<file path="src/rtl/ser_to_par_8bit.sv">
// ser_to_par_8bit: assembles a framed serial bit stream into a WIDTH-bit
// word and presents it with a one-cycle load strobe for a downstream
// register (Dout -> Din, ld -> ld).
// Optional feature macro: SER_PARITY_CHK_EN -- adds an even-parity bit
// after the data bits and reports mismatches on par_err.
module ser_to_par_8bit #(
    parameter int WIDTH     = 8,
    parameter bit MSB_FIRST = 1'b1
) (
    input  logic             clk,
    input  logic             reset,
    input  logic             start,
    input  logic             sin,
    input  logic             sin_valid,
    output logic [WIDTH-1:0] Dout,
    output logic             ld,
    output logic             busy,
    output logic [3:0]       bit_cnt,
    output logic             par_err
);

    typedef enum logic [1:0] {
        ST_IDLE  = 2'd0,
        ST_SHIFT = 2'd1,
        ST_PAR   = 2'd2
    } state_t;

    localparam logic [3:0] LAST_CNT = 4'(WIDTH - 1);

    state_t           state_reg, state_next;
    logic [WIDTH-1:0] shift_reg, shift_next;
    logic [WIDTH-1:0] shifted;
    logic [WIDTH-1:0] dout_reg, dout_next;
    logic [3:0]       bit_cnt_reg, bit_cnt_next;
    logic             ld_reg, ld_next;
    logic             last_bit;

    assign last_bit = (bit_cnt_reg == LAST_CNT);

    // Shift register with the new bit inserted at the end selected by MSB_FIRST
    // (first bit received migrates to Dout[WIDTH-1] or Dout[0]).
    generate
        for (genvar gi = 0; gi < WIDTH; gi++) begin : g_shift
            if (MSB_FIRST) begin : g_msb
                if (gi == 0) begin : g_in
                    assign shifted[gi] = sin;
                end else begin : g_mv
                    assign shifted[gi] = shift_reg[gi-1];
                end
            end else begin : g_lsb
                if (gi == WIDTH - 1) begin : g_in
                    assign shifted[gi] = sin;
                end else begin : g_mv
                    assign shifted[gi] = shift_reg[gi+1];
                end
            end
        end
    endgenerate

    // State register.
    always_ff @(posedge clk) begin
        if (reset) begin
            state_reg <= ST_IDLE;
        end else begin
            state_reg <= state_next;
        end
    end

    // Next-state logic; start always wins over sin_valid.
    always_comb begin
        state_next = state_reg;
        case (state_reg)
            ST_IDLE: begin
                if (start) state_next = ST_SHIFT;
            end
            ST_SHIFT: begin
                if (start) begin
                    state_next = ST_SHIFT;
                end else if (sin_valid && last_bit) begin
`ifdef SER_PARITY_CHK_EN
                    state_next = ST_PAR;
`else
                    state_next = ST_IDLE;
`endif
                end
            end
`ifdef SER_PARITY_CHK_EN
            ST_PAR: begin
                if (start) begin
                    state_next = ST_SHIFT;
                end else if (sin_valid) begin
                    state_next = ST_IDLE;
                end
            end
`endif
            default: state_next = ST_IDLE;
        endcase
    end

    // Output logic decoded from the state.
    always_comb begin
        busy = (state_reg != ST_IDLE);
    end

`ifdef SER_PARITY_CHK_EN
    logic par_err_reg, par_err_next;
`endif

    // Datapath next values: shifting, bit counting, word delivery and strobe.
    always_comb begin
        shift_next   = shift_reg;
        bit_cnt_next = bit_cnt_reg;
        dout_next    = dout_reg;
        ld_next      = 1'b0;
`ifdef SER_PARITY_CHK_EN
        par_err_next = par_err_reg;
`endif
        case (state_reg)
            ST_IDLE: begin
                if (start) begin
                    shift_next   = '0;
                    bit_cnt_next = '0;
                end
            end
            ST_SHIFT: begin
                if (start) begin
                    shift_next   = '0;
                    bit_cnt_next = '0;
                end else if (sin_valid) begin
                    shift_next = shifted;
                    if (last_bit) begin
                        bit_cnt_next = '0;
`ifndef SER_PARITY_CHK_EN
                        dout_next = shifted;
                        ld_next   = 1'b1;
`endif
                    end else begin
                        bit_cnt_next = bit_cnt_reg + 4'd1;
                    end
                end
            end
`ifdef SER_PARITY_CHK_EN
            ST_PAR: begin
                if (start) begin
                    shift_next   = '0;
                    bit_cnt_next = '0;
                end else if (sin_valid) begin
                    // Word is delivered even on a parity failure.
                    dout_next    = shift_reg;
                    ld_next      = 1'b1;
                    par_err_next = (^shift_reg) ^ sin;
                end
            end
`endif
            default: begin
                shift_next   = '0;
                bit_cnt_next = '0;
            end
        endcase
    end

    // Datapath registers; reset discards any partial word without a strobe.
    always_ff @(posedge clk) begin
        if (reset) begin
            shift_reg   <= '0;
            bit_cnt_reg <= '0;
            dout_reg    <= '0;
            ld_reg      <= 1'b0;
`ifdef SER_PARITY_CHK_EN
            par_err_reg <= 1'b0;
`endif
        end else begin
            shift_reg   <= shift_next;
            bit_cnt_reg <= bit_cnt_next;
            dout_reg    <= dout_next;
            ld_reg      <= ld_next;
`ifdef SER_PARITY_CHK_EN
            par_err_reg <= par_err_next;
`endif
        end
    end

    assign Dout    = dout_reg;
    assign ld      = ld_reg;
    assign bit_cnt = bit_cnt_reg;
`ifdef SER_PARITY_CHK_EN
    assign par_err = par_err_reg;
`else
    assign par_err = 1'b0;
`endif

endmodule

</file>
<file path="config.mk">
export PLATFORM = ihp-sg13g2
export DESIGN_NAME = ser_to_par_8bit
export DESIGN_NICKNAME = d
export VERILOG_FILES = /design/src/rtl/ser_to_par_8bit.sv
export SDC_FILE = /design/constraint.sdc
export NUM_CORES = 1
export LEC_CHECK = 0
export BUFFER_PORTS_ARGS = -buffer_cell sg13g2_buf_4
export CAP_MARGIN = 25
export CORE_MARGIN = 35
export CORE_UTILIZATION = 40
export CTS_CLUSTER_SIZE = 5
export DETAILED_ROUTE_END_ITERATION = 7
export SLEW_MARGIN = 20
export SYNTH_ARGS = -nofsm -noshare
export SYNTH_HDL_FRONTEND = slang
export SYNTH_SLANG_ARGS = --single-unit
</file>
<file path="constraint.sdc">
create_clock -name clk -period 1.2 [get_ports clk]
set_clock_uncertainty 0.2 [all_clocks]
set_input_delay 0.24 -clock clk [delete_from_list [all_inputs] [get_ports clk]]
set_output_delay 0.24 -clock clk [all_outputs]
set_load 0.1 [all_outputs]
</file>
<file path="ihp-sg13g2_excerpts/config.mk">
# Some lines of ihp-sg13g2/config.mk
# The design's config.mk overrides what is set with ?=.
export DONT_USE_CELLS += \
sg13g2_lgcp_1 \
sg13g2_sighold \
sg13g2_slgcp_1 \
sg13g2_dfrbp_2
export MIN_ROUTING_LAYER    ?= Metal2
export MAX_ROUTING_LAYER    ?= Metal5
</file>
<file path="ihp-sg13g2_excerpts/tech.lef">
# Some lines of ihp-sg13g2/lef/sg13g2_tech.lef
LAYER Metal2
  TYPE ROUTING ;
  DIRECTION VERTICAL ;
  PITCH 0.48 ;
  WIDTH 0.20 ;
END Metal2
LAYER Metal3
  TYPE ROUTING ;
  DIRECTION HORIZONTAL ;
  PITCH 0.42 ;
  WIDTH 0.20 ;
END Metal3
LAYER Metal4
  TYPE ROUTING ;
  DIRECTION VERTICAL ;
  PITCH 0.48 ;
  WIDTH 0.20 ;
END Metal4
LAYER Metal5
  TYPE ROUTING ;
  DIRECTION HORIZONTAL ;
  PITCH 0.42 ;
  WIDTH 0.20 ;
END Metal5
# Some lines of ihp-sg13g2/lef/sg13g2_stdcell.lef
SITE CoreSite
  CLASS CORE ;
  SIZE 0.48 BY 3.78 ;
END CoreSite
</file>
<file path="ihp-sg13g2_excerpts/setRC.tcl">
# Some lines of ihp-sg13g2/setRC.tcl
# Resistance in kohm and capacitance in pF, per um of wire. Final timing uses extracted values instead.
set_layer_rc -layer Metal2 -resistance 2.53519E-03 -capacitance 1.69121E-04
set_layer_rc -layer Metal3 -resistance 1.54329E-03 -capacitance 1.82832E-04
set_layer_rc -layer Metal4 -resistance 6.31424E-04 -capacitance 1.66454E-04
set_layer_rc -layer Metal5 -resistance 6.84051E-04 -capacitance 8.57431E-05
set_wire_rc -signal -resistance 2.07259E-03 -capacitance 1.73072E-04
set_wire_rc -clock -resistance 2.48603E-03 -capacitance 1.44812E-04
</file>
<file path="ihp-sg13g2_excerpts/cells.lib">
/* An excerpt, not the whole library; the values are those that the flow read. It holds, for a
   selection of cell families, the type with the most total area after synthesis (run 1). Some cells
   of the worst setup path after layout (run 1) are included. Some of that path's arcs have their
   delay table, in full. Of an arc's conditions, only those that set its delay on the path are kept.
   Other cells, attributes and tables are omitted. */
/* ihp-sg13g2/lib/sg13g2_stdcell_typ_1p20V_25C.lib */
library (sg13g2_stdcell_typ_1p20V_25C) {
  delay_model : table_lookup;
  capacitive_load_unit (1,pf);
  leakage_power_unit : "1pW";
  time_unit : "1ns";
  voltage_unit : "1V";
  input_threshold_pct_fall : 50;
  input_threshold_pct_rise : 50;
  nom_temperature : 25;
  nom_voltage : 1.2;
  output_threshold_pct_fall : 50;
  output_threshold_pct_rise : 50;
  slew_lower_threshold_pct_fall : 20;
  slew_lower_threshold_pct_rise : 20;
  slew_upper_threshold_pct_fall : 80;
  slew_upper_threshold_pct_rise : 80;
  operating_conditions (sg13g2_stdcell_typ_1p20V_25C) {
    process : 1;
    temperature : 25;
    voltage : 1.2;
  }
  lu_table_template (TIMING_DELAY_7x7ds1) {
    variable_1 : input_net_transition;
    variable_2 : total_output_net_capacitance;
  }
  cell (sg13g2_dfrbpq_1) {
    area : 48.9888;
    cell_leakage_power : 510.516;
    pin (Q) {
      direction : "output";
      function : "IQ";
      max_capacitance : 0.3;
    }
    pin (CLK) {
      direction : "input";
      capacitance : 0.00276968;
    }
    pin (D) {
      direction : "input";
      capacitance : 0.00141962;
    }
    pin (RESET_B) {
      direction : "input";
      capacitance : 0.00508666;
    }
    ff (IQ,IQN) {
      clear : "RESET_B'";
      clocked_on : "CLK";
      next_state : "D";
    }
  }
  cell (sg13g2_mux2_1) {
    area : 18.144;
    cell_leakage_power : 246.339;
    pin (X) {
      direction : "output";
      function : "(!S*A0)+(S*A1)";
      max_capacitance : 0.3;
      timing () {
        related_pin : "S";
        timing_sense : negative_unate;
        timing_type : combinational;
        when : "(A0 * !A1)";
        cell_fall (TIMING_DELAY_7x7ds1) {
          index_1 ("0.0186, 0.0966, 0.174, 0.3294, 0.6408, 1.263, 2.5074");
          index_2 ("0.001, 0.0234, 0.039, 0.0648, 0.108, 0.18, 0.3");
          values ( \
            "0.138607, 0.204684, 0.240811, 0.299048, 0.395457, 0.555442, 0.821987", \
            "0.171992, 0.237997, 0.274246, 0.332492, 0.428918, 0.58914, 0.855724", \
            "0.193266, 0.259153, 0.295551, 0.353757, 0.450214, 0.610351, 0.876965", \
            "0.223782, 0.289763, 0.326061, 0.384371, 0.480781, 0.640974, 0.90745", \
            "0.268417, 0.334422, 0.370815, 0.429111, 0.525507, 0.685743, 0.952196", \
            "0.330238, 0.396961, 0.433315, 0.491585, 0.588106, 0.748273, 1.01484", \
            "0.412935, 0.481315, 0.517845, 0.576458, 0.672935, 0.833431, 1.0999" \
          );
        }
      }
    }
    pin (A0) {
      direction : "input";
      capacitance : 0.00278055;
    }
    pin (A1) {
      direction : "input";
      capacitance : 0.00288461;
    }
    pin (S) {
      direction : "input";
      capacitance : 0.00505031;
    }
  }
  cell (sg13g2_nand2_1) {
    area : 7.2576;
    cell_leakage_power : 81.2456;
    pin (Y) {
      direction : "output";
      function : "!(A*B)";
      max_capacitance : 0.3;
    }
    pin (A) {
      direction : "input";
      capacitance : 0.00288593;
    }
    pin (B) {
      direction : "input";
      capacitance : 0.00297812;
    }
  }
  cell (sg13g2_nand4_1) {
    area : 10.8864;
    pin (Y) {
      direction : "output";
      function : "!(A*B*C*D)";
      max_capacitance : 0.3;
      timing () {
        related_pin : "B";
        timing_sense : negative_unate;
        timing_type : combinational;
        cell_fall (TIMING_DELAY_7x7ds1) {
          index_1 ("0.0186, 0.0966, 0.174, 0.3294, 0.6408, 1.263, 2.5074");
          index_2 ("0.001, 0.0234, 0.039, 0.0648, 0.108, 0.18, 0.3");
          values ( \
            "0.0712232, 0.249198, 0.371532, 0.573904, 0.912287, 1.4768, 2.41725", \
            "0.0971045, 0.281225, 0.404159, 0.607289, 0.945852, 1.51009, 2.45048", \
            "0.115536, 0.311595, 0.435433, 0.638403, 0.97753, 1.54208, 2.48256", \
            "0.142168, 0.366828, 0.495835, 0.701153, 1.0408, 1.60588, 2.54714", \
            "0.179651, 0.458491, 0.602686, 0.821321, 1.16821, 1.73442, 2.67545", \
            "0.235331, 0.597597, 0.774187, 1.02576, 1.4034, 1.98936, 2.93715", \
            "0.322433, 0.80121, 1.02814, 1.34115, 1.78887, 2.44142, 3.4374" \
          );
        }
      }
    }
    pin (A) {
      direction : "input";
      capacitance : 0.00287103;
    }
    pin (B) {
      direction : "input";
      capacitance : 0.00301034;
    }
    pin (C) {
      direction : "input";
      capacitance : 0.00302907;
    }
    pin (D) {
      direction : "input";
      capacitance : 0.00299934;
    }
  }
  cell (sg13g2_nor2b_1) {
    area : 9.072;
    cell_leakage_power : 130.258;
    pin (Y) {
      direction : "output";
      function : "!(A+!B_N)";
      max_capacitance : 0.3;
    }
    pin (A) {
      direction : "input";
      capacitance : 0.00292348;
    }
    pin (B_N) {
      direction : "input";
      capacitance : 0.00226593;
    }
  }
}
</file>
# Word level (Yosys, flattened, before mapping)
# Index checks and enable logic that the tools add are counted.
[word_totals] register_bits=22 latchBits=0 ramBits=0 mem_bits_ro=0 input_bits=5 output_inout_bits=15 word_cells=35 memories=0
[op_classes] add_sub_neg=1 n_mul=0 n_div=0 n_lt_le_gt_ge=0 eq_ne=5 shift=0 n_mux=14 n_bitwise=3 n_reduce_logical=7
[ops] cell="7-bit two-way mux" n=3
[ops] cell="4-bit two-way mux" n=4
[ops] cell="7-bit one-hot mux with 2 select lines" n=1
[ops] cell="4-bit one-hot mux with 2 select lines" n=1
[ops] cell="2-bit two-way mux" n=3
[ops] cell="3-bit != test (second input constant)" n=2
[ops] cell="4-bit by 1-bit adder with 4-bit output (second input constant)" n=1
[ops] cell="4-bit by 3-bit == test with 1-bit output (second input constant)" n=1
[ops] cell="2-bit one-hot mux with 2 select lines" n=1
[ops] cell="2-bit AND reduction" n=2
[ops] cell="4-bit AND reduction" n=1
[ops] cell="4-bit OR reduction" n=1
[ops] cell="1-bit inverter" n=3
[ops] cell="2-bit by 1-bit == test with 1-bit output (second input constant)" n=1
[ops] cell="2-bit zero test" n=1
[ops] cell="2-bit != test (second input constant)" n=1
[ops] cell="2-bit nonzero test" n=1
[ops] cell="1-bit logical AND" n=1
[ops] cell="1-bit two-way mux" n=1

# Longest topological paths before layout
# Gate-level depths: netlist (run 1).
[depth] ltp_word=5 ltp_mapped=4 ltp_nobuf=3

# Worst setup path after synthesis (run 1)
# OpenSTA, ideal clock, no wires.
[synth_path] kind="register -> register" start="register state_reg[0]" end="register dout_reg[0] (netlist: Dout[0])" setup_time_ps=122 arrival_ps=1197 required_time_ps=878 slack_ps=-318 path_stages_with_launch=5 path_buffers=1 synth_period_minus_slack_ps=1518 path_cell_list="dfrbpq_1 > nand4_1 > nor4_2 > buf_8 > mux2_1"
[synth_via] elab_chain_cells=2
[synth_rtl] item="start, declared" line_no="30" rtl="state_t state_reg, state_next;"
[synth_rtl] item="start signal, assigned" line_no="65" rtl="state_reg <= state_next;"
[synth_rtl] item="2-bit by 1-bit == test with 1-bit output" line_no="118" rtl="case (state_reg)"
[synth_rtl] item="4-bit AND reduction (no line)"
[synth_rtl] item="end signal, assigned" line_no="175" rtl="dout_reg <= dout_next;"
[synth_rtl] item="end, declared" line_no="33" rtl="logic [WIDTH-1:0] dout_reg, dout_next;"
# No other way between the ends.
# A chain may end at the register's enable or synchronous reset.

# Worst setup path in the final report (run 1)
[layout_path] start="register state_reg[0]" end="register dout_reg[5] (netlist: Dout[5])"
# The elaborated chain is that of the path after synthesis.

# Use of the excerpt's cells after synthesis (run 1)
[synth_cell_usage] cell="dfrbpq_1" n=21 total_area_um2=1028.8
[synth_cell_usage] cell="mux2_1" n=8 total_area_um2=145.2
[synth_cell_usage] cell="nor2b_1" n=16 total_area_um2=145.2
[synth_cell_usage] cell="nand2_1" n=15 total_area_um2=108.9
[synth_cell_usage] cell="nand4_1" n=1 total_area_um2=10.9
[synth_cell_usage] cell="types not in the excerpt (15)" n=32 total_area_um2=310.3
[synth_cell_usage] cell="total" n=93 total_area_um2=1749.1

# Slew, load and delay along the final worst setup path (run 1)
# Loads are pin plus wire capacitance. Wire resistance can move a delay away from a plain table lookup.
[layout_path_start] kind="register -> register" launch_clk_at_ns=0.1954
[layout_arcs] cell="dfrbpq_2" pins="CLK to Q" edge_in_out="rise to rise" wire_delay_in_ns=0.0000 input_slew_ns=0.0698 load_cap_pF=0.0185 cell_delay_ns=0.2194
[layout_arcs] cell="nand4_1" pins="B to Y" edge_in_out="rise to fall" wire_delay_in_ns=0.0002 input_slew_ns=0.0500 load_cap_pF=0.0137 cell_delay_ns=0.1838
[layout_arcs] cell="nor4_2" pins="D to Y" edge_in_out="fall to rise" wire_delay_in_ns=0.0003 input_slew_ns=0.1799 load_cap_pF=0.0132 cell_delay_ns=0.1822
[layout_arcs] cell="buf_8" pins="A to X" edge_in_out="rise to rise" wire_delay_in_ns=0.0000 input_slew_ns=0.1866 load_cap_pF=0.0485 cell_delay_ns=0.1404
[layout_arcs] cell="mux2_1" pins="S to X" edge_in_out="rise to fall" wire_delay_in_ns=0.0008 input_slew_ns=0.0428 load_cap_pF=0.0033 cell_delay_ns=0.1558
[layout_capture] arrival_ns=1.0783 required_time_ns=1.0783 slack_ns=-0.0001

==> results of run 1 <==
==> power by group through the flow <==
stage	registers, mW	clock network [mW]	logic (mW)
floorplan	0.976	0	0.0295
global placement	0.965	0	0.0584
detailed placement	0.965	0	0.0586
CTS	0.946	0.250	0.0598
global route	0.943	0.278	0.0703
finish	0.946	0.239	0.0632
==> timing repair <==
item | CTS | global route
setup endpoints to repair | 1 | 10
setup buffers | 4 | 4
gates resized for setup | 0 | 1
pin swaps | 2 | 3
==> worst max path at each step <==
stage | startpoint | end | slack (ns) | depth (start not counted)
6_report | state_reg[0] | Dout[5] | -0.00007 | 4
5_1_grt | state_reg[0] | Dout[6] | -0.05 | 4
4_1_cts | bit_cnt[1] | Dout[5] | 0.007 | 4
3_5_place_dp | sin_valid | Dout[5] | -0.07 | 5
3_3_place_gp | sin_valid | Dout[6] | -0.06 | 5
2_1_floorplan | state_reg[0] | Dout[0] | -0.12 | 4
==> tightest hold or removal path: stages <==
cell and delay, ns:
buf_4 0.06, nor2_1 0.05, nor3_1 0.04
==> stage by stage <==
step	hold slack, ns	instances
after CTS	0.0192	143
after global routing	0.0119	146
final	0.0248	146
after floorplan	0.0757	113
after global placement	0.0856	131
after detailed placement	0.0945	131
==> kinds of logic (layout without fill, tap and decap cells) <==
logic type | count (synthesis) | count (layout) | share of synthesized area, %
and+or+nand+nor | 44 | 44 | 21.9
DFF | 21 | 21 | 58.8
muxes | 8 | 8 | 8.30
buffers and inverters | 8 | 41 | 4.05
AOI/OAI and AO/OA | 7 | 7 | 3.63
xor gates and xnor gates | 3 | 3 | 2.49
other | 2 | 22 | 0.830
==> cells in the final DEF (no fill, tap or decap), types with 2 or more instances in the layout <==
master and instances:
tiehi 21, buf_4 18, dfrbpq_1 17, nor2b_1 16, nand2_1 15, buf_1 11
mux2_1 8, a21oi_1 7, buf_2 6, inv_1 5, nor2_1 4, dfrbpq_2 4
or2_1 2, xnor2_1 2
==> synthesized netlist by cell type (2+ instances only) <==
library cell	number	area, µm²
dfrbpq_1	21	1030
nor2b_1	16	145
nand2_1	15	109
mux2_1	8	145
a21oi_1	7	63.5
buf_1	5	36.3
nor2_1	4	29.0
inv_1	2	10.9
nor3_1	2	18.1
or2_1	2	18.1
xnor2_1	2	29.0
==> final cells by class <==
cell class | instances | area share (%)
Tie cell | 22 | 6.99
Timing Repair Buffer | 31 | 16.4
Sequential cell | 21 | 45.4
Multi-Input combinational cell | 62 | 28.1
Inverter | 2 | 0.477
Clock buffer | 5 | 1.99
Clock inverter | 3 | 0.715
==> metal layers <==
layer / GRT usage (%) / wire [µm] / vias up
Metal2: 5.09 / 1510 / 300
Metal4: 0 / 43 / 0
Metal1: - / - / 395
Metal5: 0 / 0 / -
Metal3: 4.44 / 1430 / 7
==> flow_summary_export.csv, run 1 <==
group,metric,value,unit
detailed_routing,viasPerCell,4.81,
layout,multiInputGateArea,642,µm²
detailed_routing,drt_wl_total,2980,µm
clocking,insertion_delay,0.20,ns
clocking,cts.clk_slew.worst_paths,0.07,ns
placed_design,portBuffers,18,
worst_setup_path,cp_slowest_stage_delay,0.22,ns
timing,fmax,833,MHz
timing,hold_violations,0,
power_and_ir_drop,cellLeakagePower,118,nW
detailed_routing,drc,0,
layout,fill_cells,214,
worst_setup_path,ff2ff_path_depth,4,
clocking,h-tree-depth,2,
timing,final.min_clock_period,1.20,ns
timing,rsz0062_at_grt,"true",
layout,fin_area,2280,µm²
global_route,grt_usage,2.37,%
timing,drv_fanout,0,
power_and_ir_drop,power.switching,0.196,mW
layout,drive_gt1_share,21.2,%
placed_design,postPlaceCellArea,2160,µm²
power_and_ir_drop,ir_worst_vdd,3.97,mV
yosys,synth-seq-cells,21,
worst_setup_path,crit_chain,"nand4_1, nor4_2, buf_8, mux2_1",
worst_setup_path,end_kind,"flip-flop",
global_route,grt.overflow.total,0,
floorplan,coreArea,3980,µm²
timing,finalMaxSlewViolations,0,
outcome,failed_checks,"negative setup slack",
worst_setup_path,crit_required,1.08,ns
timing,fin_crit_sh,100,%
clocking,clock-root-buffer,"buf_2",
min_path,holdCritStartpoint,"start",
clocking,cts_tree,"done",
detailed_routing,wl_per_cell,20.4,µm
yosys,synth.avg_cell_area,18.8,µm²
worst_setup_path,path_buf_inv,1,
timing,tns,-0.0000737,ns
floorplan,num_io_pins,20,
layout,regArea,1040,µm²
min_path,hp-class,"in -> reg",
min_path,hold_depth,3,
power_and_ir_drop,power.share.sequential,75.8,%
worst_setup_path,crit_fanout,8,
detailed_routing,final_antenna_net_count,0,
floorplan,tap_cells,0,
layout,syn2layout_area_growth,30.6,%
global_route,grt_start_max_net_pins,9,
clocking,clock-sinks,21,
clocking,hold_buffers,0,
floorplan,dieArea,18500,µm²
power_and_ir_drop,power_density,547,nW/µm²
clocking,clk_path_buf_depth,2,
floorplan,die_w,136,µm
power_and_ir_drop,pwr-share-clk,19.2,%
floorplan,num_rows,16,
worst_setup_path,slowest_stage,"dfrbpq_2",
layout,post-route-util,57.4,%
detailed_routing,drt-initial-drc-count,10,
layout,diodes,0,
yosys,yosysUniqueCellTypes,20,
power_and_ir_drop,sw_frac_of_total,15.7,%
yosys,synthFlopType,"dfrbpq_1",
placed_design,dp_hpwl,2300,µm
timing,finalSetupViolCount,1,
worst_setup_path,r2r-end,"Dout[5]",
run,drv_cap,0,
worst_setup_path,critical_path_class,"reg -> reg",
timing,fin_ws,-0.0000737,ns
power_and_ir_drop,internal_power,1.05,mW
placed_design,pre_cts_ws,-0.0676,ns
detailed_routing,vias,702,
power_and_ir_drop,total_power,1.25,mW
min_path,whs_endpoint,"state_reg[0]",
yosys,syn_area,1750,µm²
floorplan,initial_core_util,44.0,%
worst_setup_path,cp.arrival,1.08,ns
layout,num-nets-final,150,
placed_design,place_congestion,0.491,
worst_setup_path,r2r_slack,-0.00007,ns
yosys,syn_inst,93,
detailed_routing,dr.pass1.iters,4,
global_route,grt_pass1_vias,730,
yosys,synth-seq-area-share,58.8,%
layout,largest_reg_flops,8,
power_and_ir_drop,combPwrFrac,5.1,%
worst_setup_path,startpoint_type,"flip-flop",
timing,tightest_slew,0.187,ns
clocking,cts_buffers,5,
global_route,antenna_found_initial,0,
timing,relSlewSlack,92.6,%
global_route,grt_pass1_wl,4590,µm
worst_setup_path,r2r_start,"state_reg[0]",
outcome,status,"complete, but fails checks",
yosys,yosysWarnings,1,
worst_setup_path,crit_family,"simple AND/OR/NAND/NOR gates",
floorplan,die_y,136,µm
No activity file was read; power rests on OpenSTA's default activity.
==> run 2: changes to the inputs <==
--- a/config.mk
+++ b/config.mk
@@ -9,6 +9,7 @@
 export CAP_MARGIN = 25
 export CORE_MARGIN = 35
 export CORE_UTILIZATION = 40
+export CTS_BUF_LIST = sg13g2_buf_4 sg13g2_buf_8
 export CTS_CLUSTER_SIZE = 5
 export DETAILED_ROUTE_END_ITERATION = 7
 export SLEW_MARGIN = 20
==> constraint.sdc (replaced) <==
create_clock -name clk -period 1.2 [get_ports clk]
set_clock_uncertainty 0.2 [all_clocks]
set_input_delay 0.24 -clock clk [delete_from_list [all_inputs] [get_ports clk]]
set_output_delay 0.24 -clock clk [all_outputs]
set_load 0.01 [all_outputs]
==> flow_summary_export.csv, run 2 (same netlist as run 1, synthesis figures left out) <==
group,metric,value,unit
outcome,status,"completed",
worst_setup_path,startpoint_type,"flip-flop",
detailed_routing,dr.pass1.iters,4,
timing,tightest_slew,0.169,ns
placed_design,portBuffers,18,
worst_setup_path,slowest_stage,"nor4_2",
power_and_ir_drop,total_power,1.32,mW
timing,relSlewSlack,93.3,%
clocking,clock-root-buffer,"buf_4",
floorplan,num_rows,16,
power_and_ir_drop,pwr-share-clk,24.4,%
global_route,grt.overflow.total,0,
detailed_routing,drt-initial-drc-count,15,
placed_design,dpl.cell_count,134,
power_and_ir_drop,sw_frac_of_total,14.5,%
power_and_ir_drop,ir_worst_vdd,2.34,mV
clocking,cts.clk_slew.worst_paths,0.05,ns
layout,num-nets-final,148,
worst_setup_path,setup.worst_path.start,"state_reg[0]",
clocking,insertion_delay,0.19,ns
worst_setup_path,crit_fanout,8,
clocking,clock-sinks,21,
timing,rsz0062_at_grt,"true",
layout,syn2layout_area_growth,30.7,%
worst_setup_path,r2r_slack,0.02,ns
clocking,h-tree-depth,2,
detailed_routing,drc,0,
layout,final_common_cell,"buf_4",
timing,fin_crit_sh,98.3,%
detailed_routing,wl_per_cell,21.2,µm
worst_setup_path,r2r-end,"Dout[3]",
detailed_routing,viasPerCell,4.81,
placed_design,pre_cts_ws,-0.0835,ns
detailed_routing,vias,693,
layout,fill_cells,231,
power_and_ir_drop,combPwrFrac,3.5,%
power_and_ir_drop,power_density,577,nW/µm²
layout,diodes,0,
clocking,cts_buffers,5,
global_route,groute.layer.metal2.usage,5.88,%
floorplan,die_w,136,µm
timing,drv_fanout,0,
floorplan,initial_core_util,44.0,%
global_route,grt_pass1_wl,4780,µm
worst_setup_path,cp_slowest_stage_delay,0.20,ns
global_route,use_metal3,4.20,%
worst_setup_path,crit_chain,"nand4_1, nor4_2, buf_8, mux2_1",
worst_setup_path,ff2ff_path_depth,4,
global_route,antenna_found_initial,0,
power_and_ir_drop,power.switching,0.192,mW
layout,drive_gt1_share,19.4,%
global_route,grtUsagemetal4,0,%
worst_setup_path,crit_required,1.07,ns
worst_setup_path,end_kind,"flip-flop",
floorplan,die_y,136,µm
power_and_ir_drop,power.share.sequential,72.0,%
timing,final.min_clock_period,1.18,ns
min_path,hp-class,"in -> reg",
detailed_routing,final_antenna_net_count,0,
worst_setup_path,r2r_start,"state_reg[0]",
timing,hold_violations,0,
placed_design,dp_hpwl,2460,µm
layout,largest_reg_flops,8,
worst_setup_path,cp.arrival,1.05,ns
layout,mostFrequentLayoutCells,"buf_4 (23), tiehi (21), dfrbpq_1 (19)",
power_and_ir_drop,cellLeakagePower,113,nW
floorplan,num_io_pins,20,
global_route,grt_pass1_vias,772,
floorplan,dieArea,18500,µm²
floorplan,tap_cells,0,
timing,fin_ws,0.0202,ns
detailed_routing,drt_wl_total,3060,µm
layout,fin_cells,144,
global_route,grt_start_max_net_pins,9,
clocking,cts_tree,"done",
placed_design,place_congestion,0.489,
timing,finalMaxSlewViolations,0,
run,drv_cap,0,
floorplan,coreArea,3980,µm²
worst_setup_path,critical_path.endpoint,"Dout[3]",
worst_setup_path,critical_path_class,"reg -> reg",
clocking,clk_path_buf_depth,2,
global_route,grt_usage,2.48,%
power_and_ir_drop,internal_power,1.13,mW
timing,finalSetupViolCount,0,
timing,fmax,848,MHz
global_route,busiest_layer,"Metal2",
-- run 2: changes by cell type in the layout (fill, tap and decap cells not counted), moves of 2 or more --
cell and change:
dfrbpq_2 -2, buf_2 -5, dfrbpq_1 +2, buf_4 +5
buf_1 -2
-- run 2: layout make-up --
| type | instances | area (µm²) | share of cell area, % |
|---|---|---|---|
| inverters | 2 | 10.9 | 0.476 |
| tie cells | 22 | 160 | 6.98 |
| repair buffers | 29 | 359 | 15.7 |
| clock inverters | 3 | 16.3 | 0.714 |
| clock buffers | 5 | 72.6 | 3.17 |
| flip-flops and latches | 21 | 1030 | 45.2 |
| multi-input cells | 62 | 635 | 27.8 |
-- run 2: through the flow --
step	setup TNS [ns]	util (%)	area (µm²)	hold slack, ns
6_report	0	57.5	2290	0.0176
5_1_grt	-0.276	57.5	2290	0.0123
4_1_cts	0	57.0	2270	0.00864
3_5_place_dp	-0.591	54.8	2180	0.0957
3_3_place_gp	-0.413	54.8	2180	0.0838
2_1_floorplan	0	-	1890	0.0757
-- run 2: critical path: cells and delay by family (launching register included) --
family | cells | cell delay (ns)
DFF | 1 | 0.19
buffers and inverters | 1 | 0.14
muxes | 1 | 0.16
and+or+nand+nor | 2 | 0.37
-- run 2: power groups by stage --
stage | clock (mW) | combinational (mW) | sequential (mW)
6_report | 0.322 | 0.0468 | 0.950
5_1_grt | 0.364 | 0.0534 | 0.949
4_1_cts | 0.335 | 0.0461 | 0.949
3_5_place_dp | 0 | 0.0460 | 0.962
3_3_place_gp | 0 | 0.0456 | 0.961
2_1_floorplan | 0 | 0.0241 | 0.963
-- run 2: what timing repair did --
action,4_1_cts,5_1_grt
endpoints found under the setup margin,0,8
hold endpoints to repair,0,0
gates resized for setup,0,2
setup buffers,0,2
hold buffers,0,0
-- run 2: metal layers --
layer	wire (µm)	up-vias	share of wire [%]
Metal2	1560	294	51
Metal1	-	394	-
Metal4	41	0	1.3
Metal3	1450	5	48
Metal5	0	-	0
-- run 2: how the worst min path moves through the flow --
stage	endpoint	slack (ns)	start	cells past startpoint
finish	shift_reg[0]	0.02	sin	3
global route	shift_reg[0]	0.01	sin	3
CTS	shift_reg[0]	0.009	sin	3
detailed placement	shift_reg[6]	0.1	shift_reg[6]	2
global placement	shift_reg[6]	0.08	shift_reg[6]	2
floorplan	shift_reg[6]	0.08	shift_reg[6]	2
==> run 3: changes to the inputs <==
--- a/config.mk
+++ b/config.mk
@@ -8,10 +8,11 @@
 export BUFFER_PORTS_ARGS = -buffer_cell sg13g2_buf_4
 export CAP_MARGIN = 25
 export CORE_MARGIN = 35
-export CORE_UTILIZATION = 40
+export CORE_UTILIZATION = 35
 export CTS_BUF_LIST = sg13g2_buf_4 sg13g2_buf_8
 export CTS_CLUSTER_SIZE = 5
 export DETAILED_ROUTE_END_ITERATION = 7
+export REMOVE_ABC_BUFFERS = 1
 export SLEW_MARGIN = 20
 export SYNTH_ARGS = -nofsm -noshare
 export SYNTH_HDL_FRONTEND = slang
==> flow_summary_export.csv, run 3 (same netlist as run 1, synthesis figures left out) <==
group,metric,value,unit
outcome,status,"completed",
worst_setup_path,ff2ff_path_depth,4,
detailed_routing,viasPerCell,4.79,
placed_design,place_congestion,0.489,
detailed_routing,drc,0,
layout,num-nets-final,149,
min_path,hp-class,"in -> reg",
clocking,cts_buffers,5,
timing,tightest_slew,0.187,ns
floorplan,die_y,141,µm
power_and_ir_drop,cellLeakagePower,150,nW
detailed_routing,dr.pass1.iters,2,
power_and_ir_drop,combPwrFrac,3.5,%
layout,mostFrequentLayoutCells,"buf_4 (23), tiehi (21), dfrbpq_1 (19)",
layout,largest_reg_flops,8,
worst_setup_path,crit_required,1.07,ns
worst_setup_path,end_kind,"flip-flop",
run,drv_cap,0,
power_and_ir_drop,ir_worst_vdd,5.45,mV
power_and_ir_drop,pwr-share-clk,24.2,%
detailed_routing,final_antenna_net_count,0,
timing,finalSetupViolCount,0,
power_and_ir_drop,sw_frac_of_total,14.2,%
layout,final_common_cell,"buf_4",
timing,fmax,869,MHz
power_and_ir_drop,internal_power,1.13,mW
detailed_routing,metal2Wirelength,1410,µm
detailed_routing,wl_metal3,1520,µm
min_path,hold_depth,3,
layout,post-route-util,50.5,%
clocking,hold_buffers,0,
placed_design,portBuffers,18,
floorplan,dieArea,19800,µm²
global_route,grt_pass1_vias,736,
clocking,cts_tree,"done",
floorplan,num_rows,17,
floorplan,die_w,141,µm
worst_setup_path,r2r_slack,0.05,ns
clocking,cts.clk_slew.worst_paths,0.04,ns
placed_design,dp_hpwl,2380,µm
clocking,clock-root-buffer,"buf_4",
timing,relSlewSlack,92.5,%
timing,hold_violations,0,
timing,finalMaxSlewViolations,0,
timing,tns,0,ns
detailed_routing,vias,695,
clocking,h-tree-depth,2,
global_route,grt_usage,2.16,%
clocking,clk_path_buf_depth,2,
timing,final.min_clock_period,1.15,ns
timing,timing.hold.ws,0.0357,ns
detailed_routing,wl_per_cell,20.2,µm
power_and_ir_drop,total_power,1.31,mW
floorplan,tap_cells,0,
power_and_ir_drop,power.share.sequential,72.3,%
floorplan,num_io_pins,20,
power_and_ir_drop,power_density,573,nW/µm²
layout,drive_gt1_share,18.6,%
timing,drv_fanout,0,
global_route,antenna_found_initial,0,
power_and_ir_drop,power.switching,0.187,mW
global_route,grt.overflow.total,0,
layout,fin_cells,145,
detailed_routing,drt-initial-drc-count,34,
layout,syn2layout_area_growth,31.0,%
timing,fin_crit_sh,95.9,%
clocking,insertion_delay,0.19,ns
layout,fill_cells,270,
worst_setup_path,crit_fanout,8,
worst_setup_path,startpoint_type,"flip-flop",
floorplan,initial_core_util,38.6,%
timing,rsz0062_at_grt,"true",
global_route,grt_start_max_net_pins,9,
worst_setup_path,critical_path_class,"reg -> reg",
detailed_routing,drt_wl_total,2930,µm
global_route,grt_pass1_wl,4550,µm
floorplan,coreArea,4530,µm²
detailed_routing,dr_wl_metal4,0,µm
layout,diodes,0,
placed_design,dpl.cell_count,133,
clocking,clock-sinks,21,
worst_setup_path,cp.arrival,1.03,ns
==> run 3: metrics by stage <==
stage	area, µm²	setup WS [ns]
global placement	2170	-0.0440
floorplan	1830	-0.155
detailed placement	2170	-0.0577
global route	2290	-0.0114
CTS	2260	0.0182
finish	2290	0.0491
==> run 3: power by group through the flow <==
stage	sequential, mW	clock, mW	combinational [mW]
after floorplan	0.963	0	0.0180
after global placement	0.962	0	0.0455
after detailed placement	0.962	0	0.0456
after CTS	0.949	0.333	0.0457
after global routing	0.949	0.359	0.0521
final	0.951	0.318	0.0458
==> run 3: layout make-up <==
type / instances / area [µm²] / share of cell area, %
clock buffers: 5 / 72.6 / 3.17
clock inverters: 3 / 16.3 / 0.713
inverters: 2 / 10.9 / 0.475
multi-input cells: 62 / 635 / 27.7
flip-flops and latches: 21 / 1030 / 45.1
tie cells: 22 / 160 / 6.97
repair buffers: 30 / 365 / 15.9
==> run 3: routing by layer <==
layer	global-route usage, %	vias up	part of all wire, %
Metal5	0	-	0
Metal4	0	0	0
Metal3	3.91	0	52
Metal2	4.81	301	48
Metal1	-	394	-
==> run 3: path summary, 6_finish.rpt <==
path                     start            to
setup / recovery  state_reg[0]       Dout[3]
hold / removal           start  state_reg[0]
setup reg to reg  state_reg[0]       Dout[3]
hold reg to reg   shift_reg[3]  shift_reg[4]
==> run 3: worst max-delay path, cell delays in order (launching register included) <==
cell and delay, ns:
dfrbpq_2 0.19, nand4_1 0.15, nor4_2 0.20, buf_8 0.14, mux2_1 0.16
==> run 3: timing repair <==
action,4_1_cts,5_1_grt
gates resized for setup,0,2
setup buffers,0,4
setup endpoints to repair,0,8
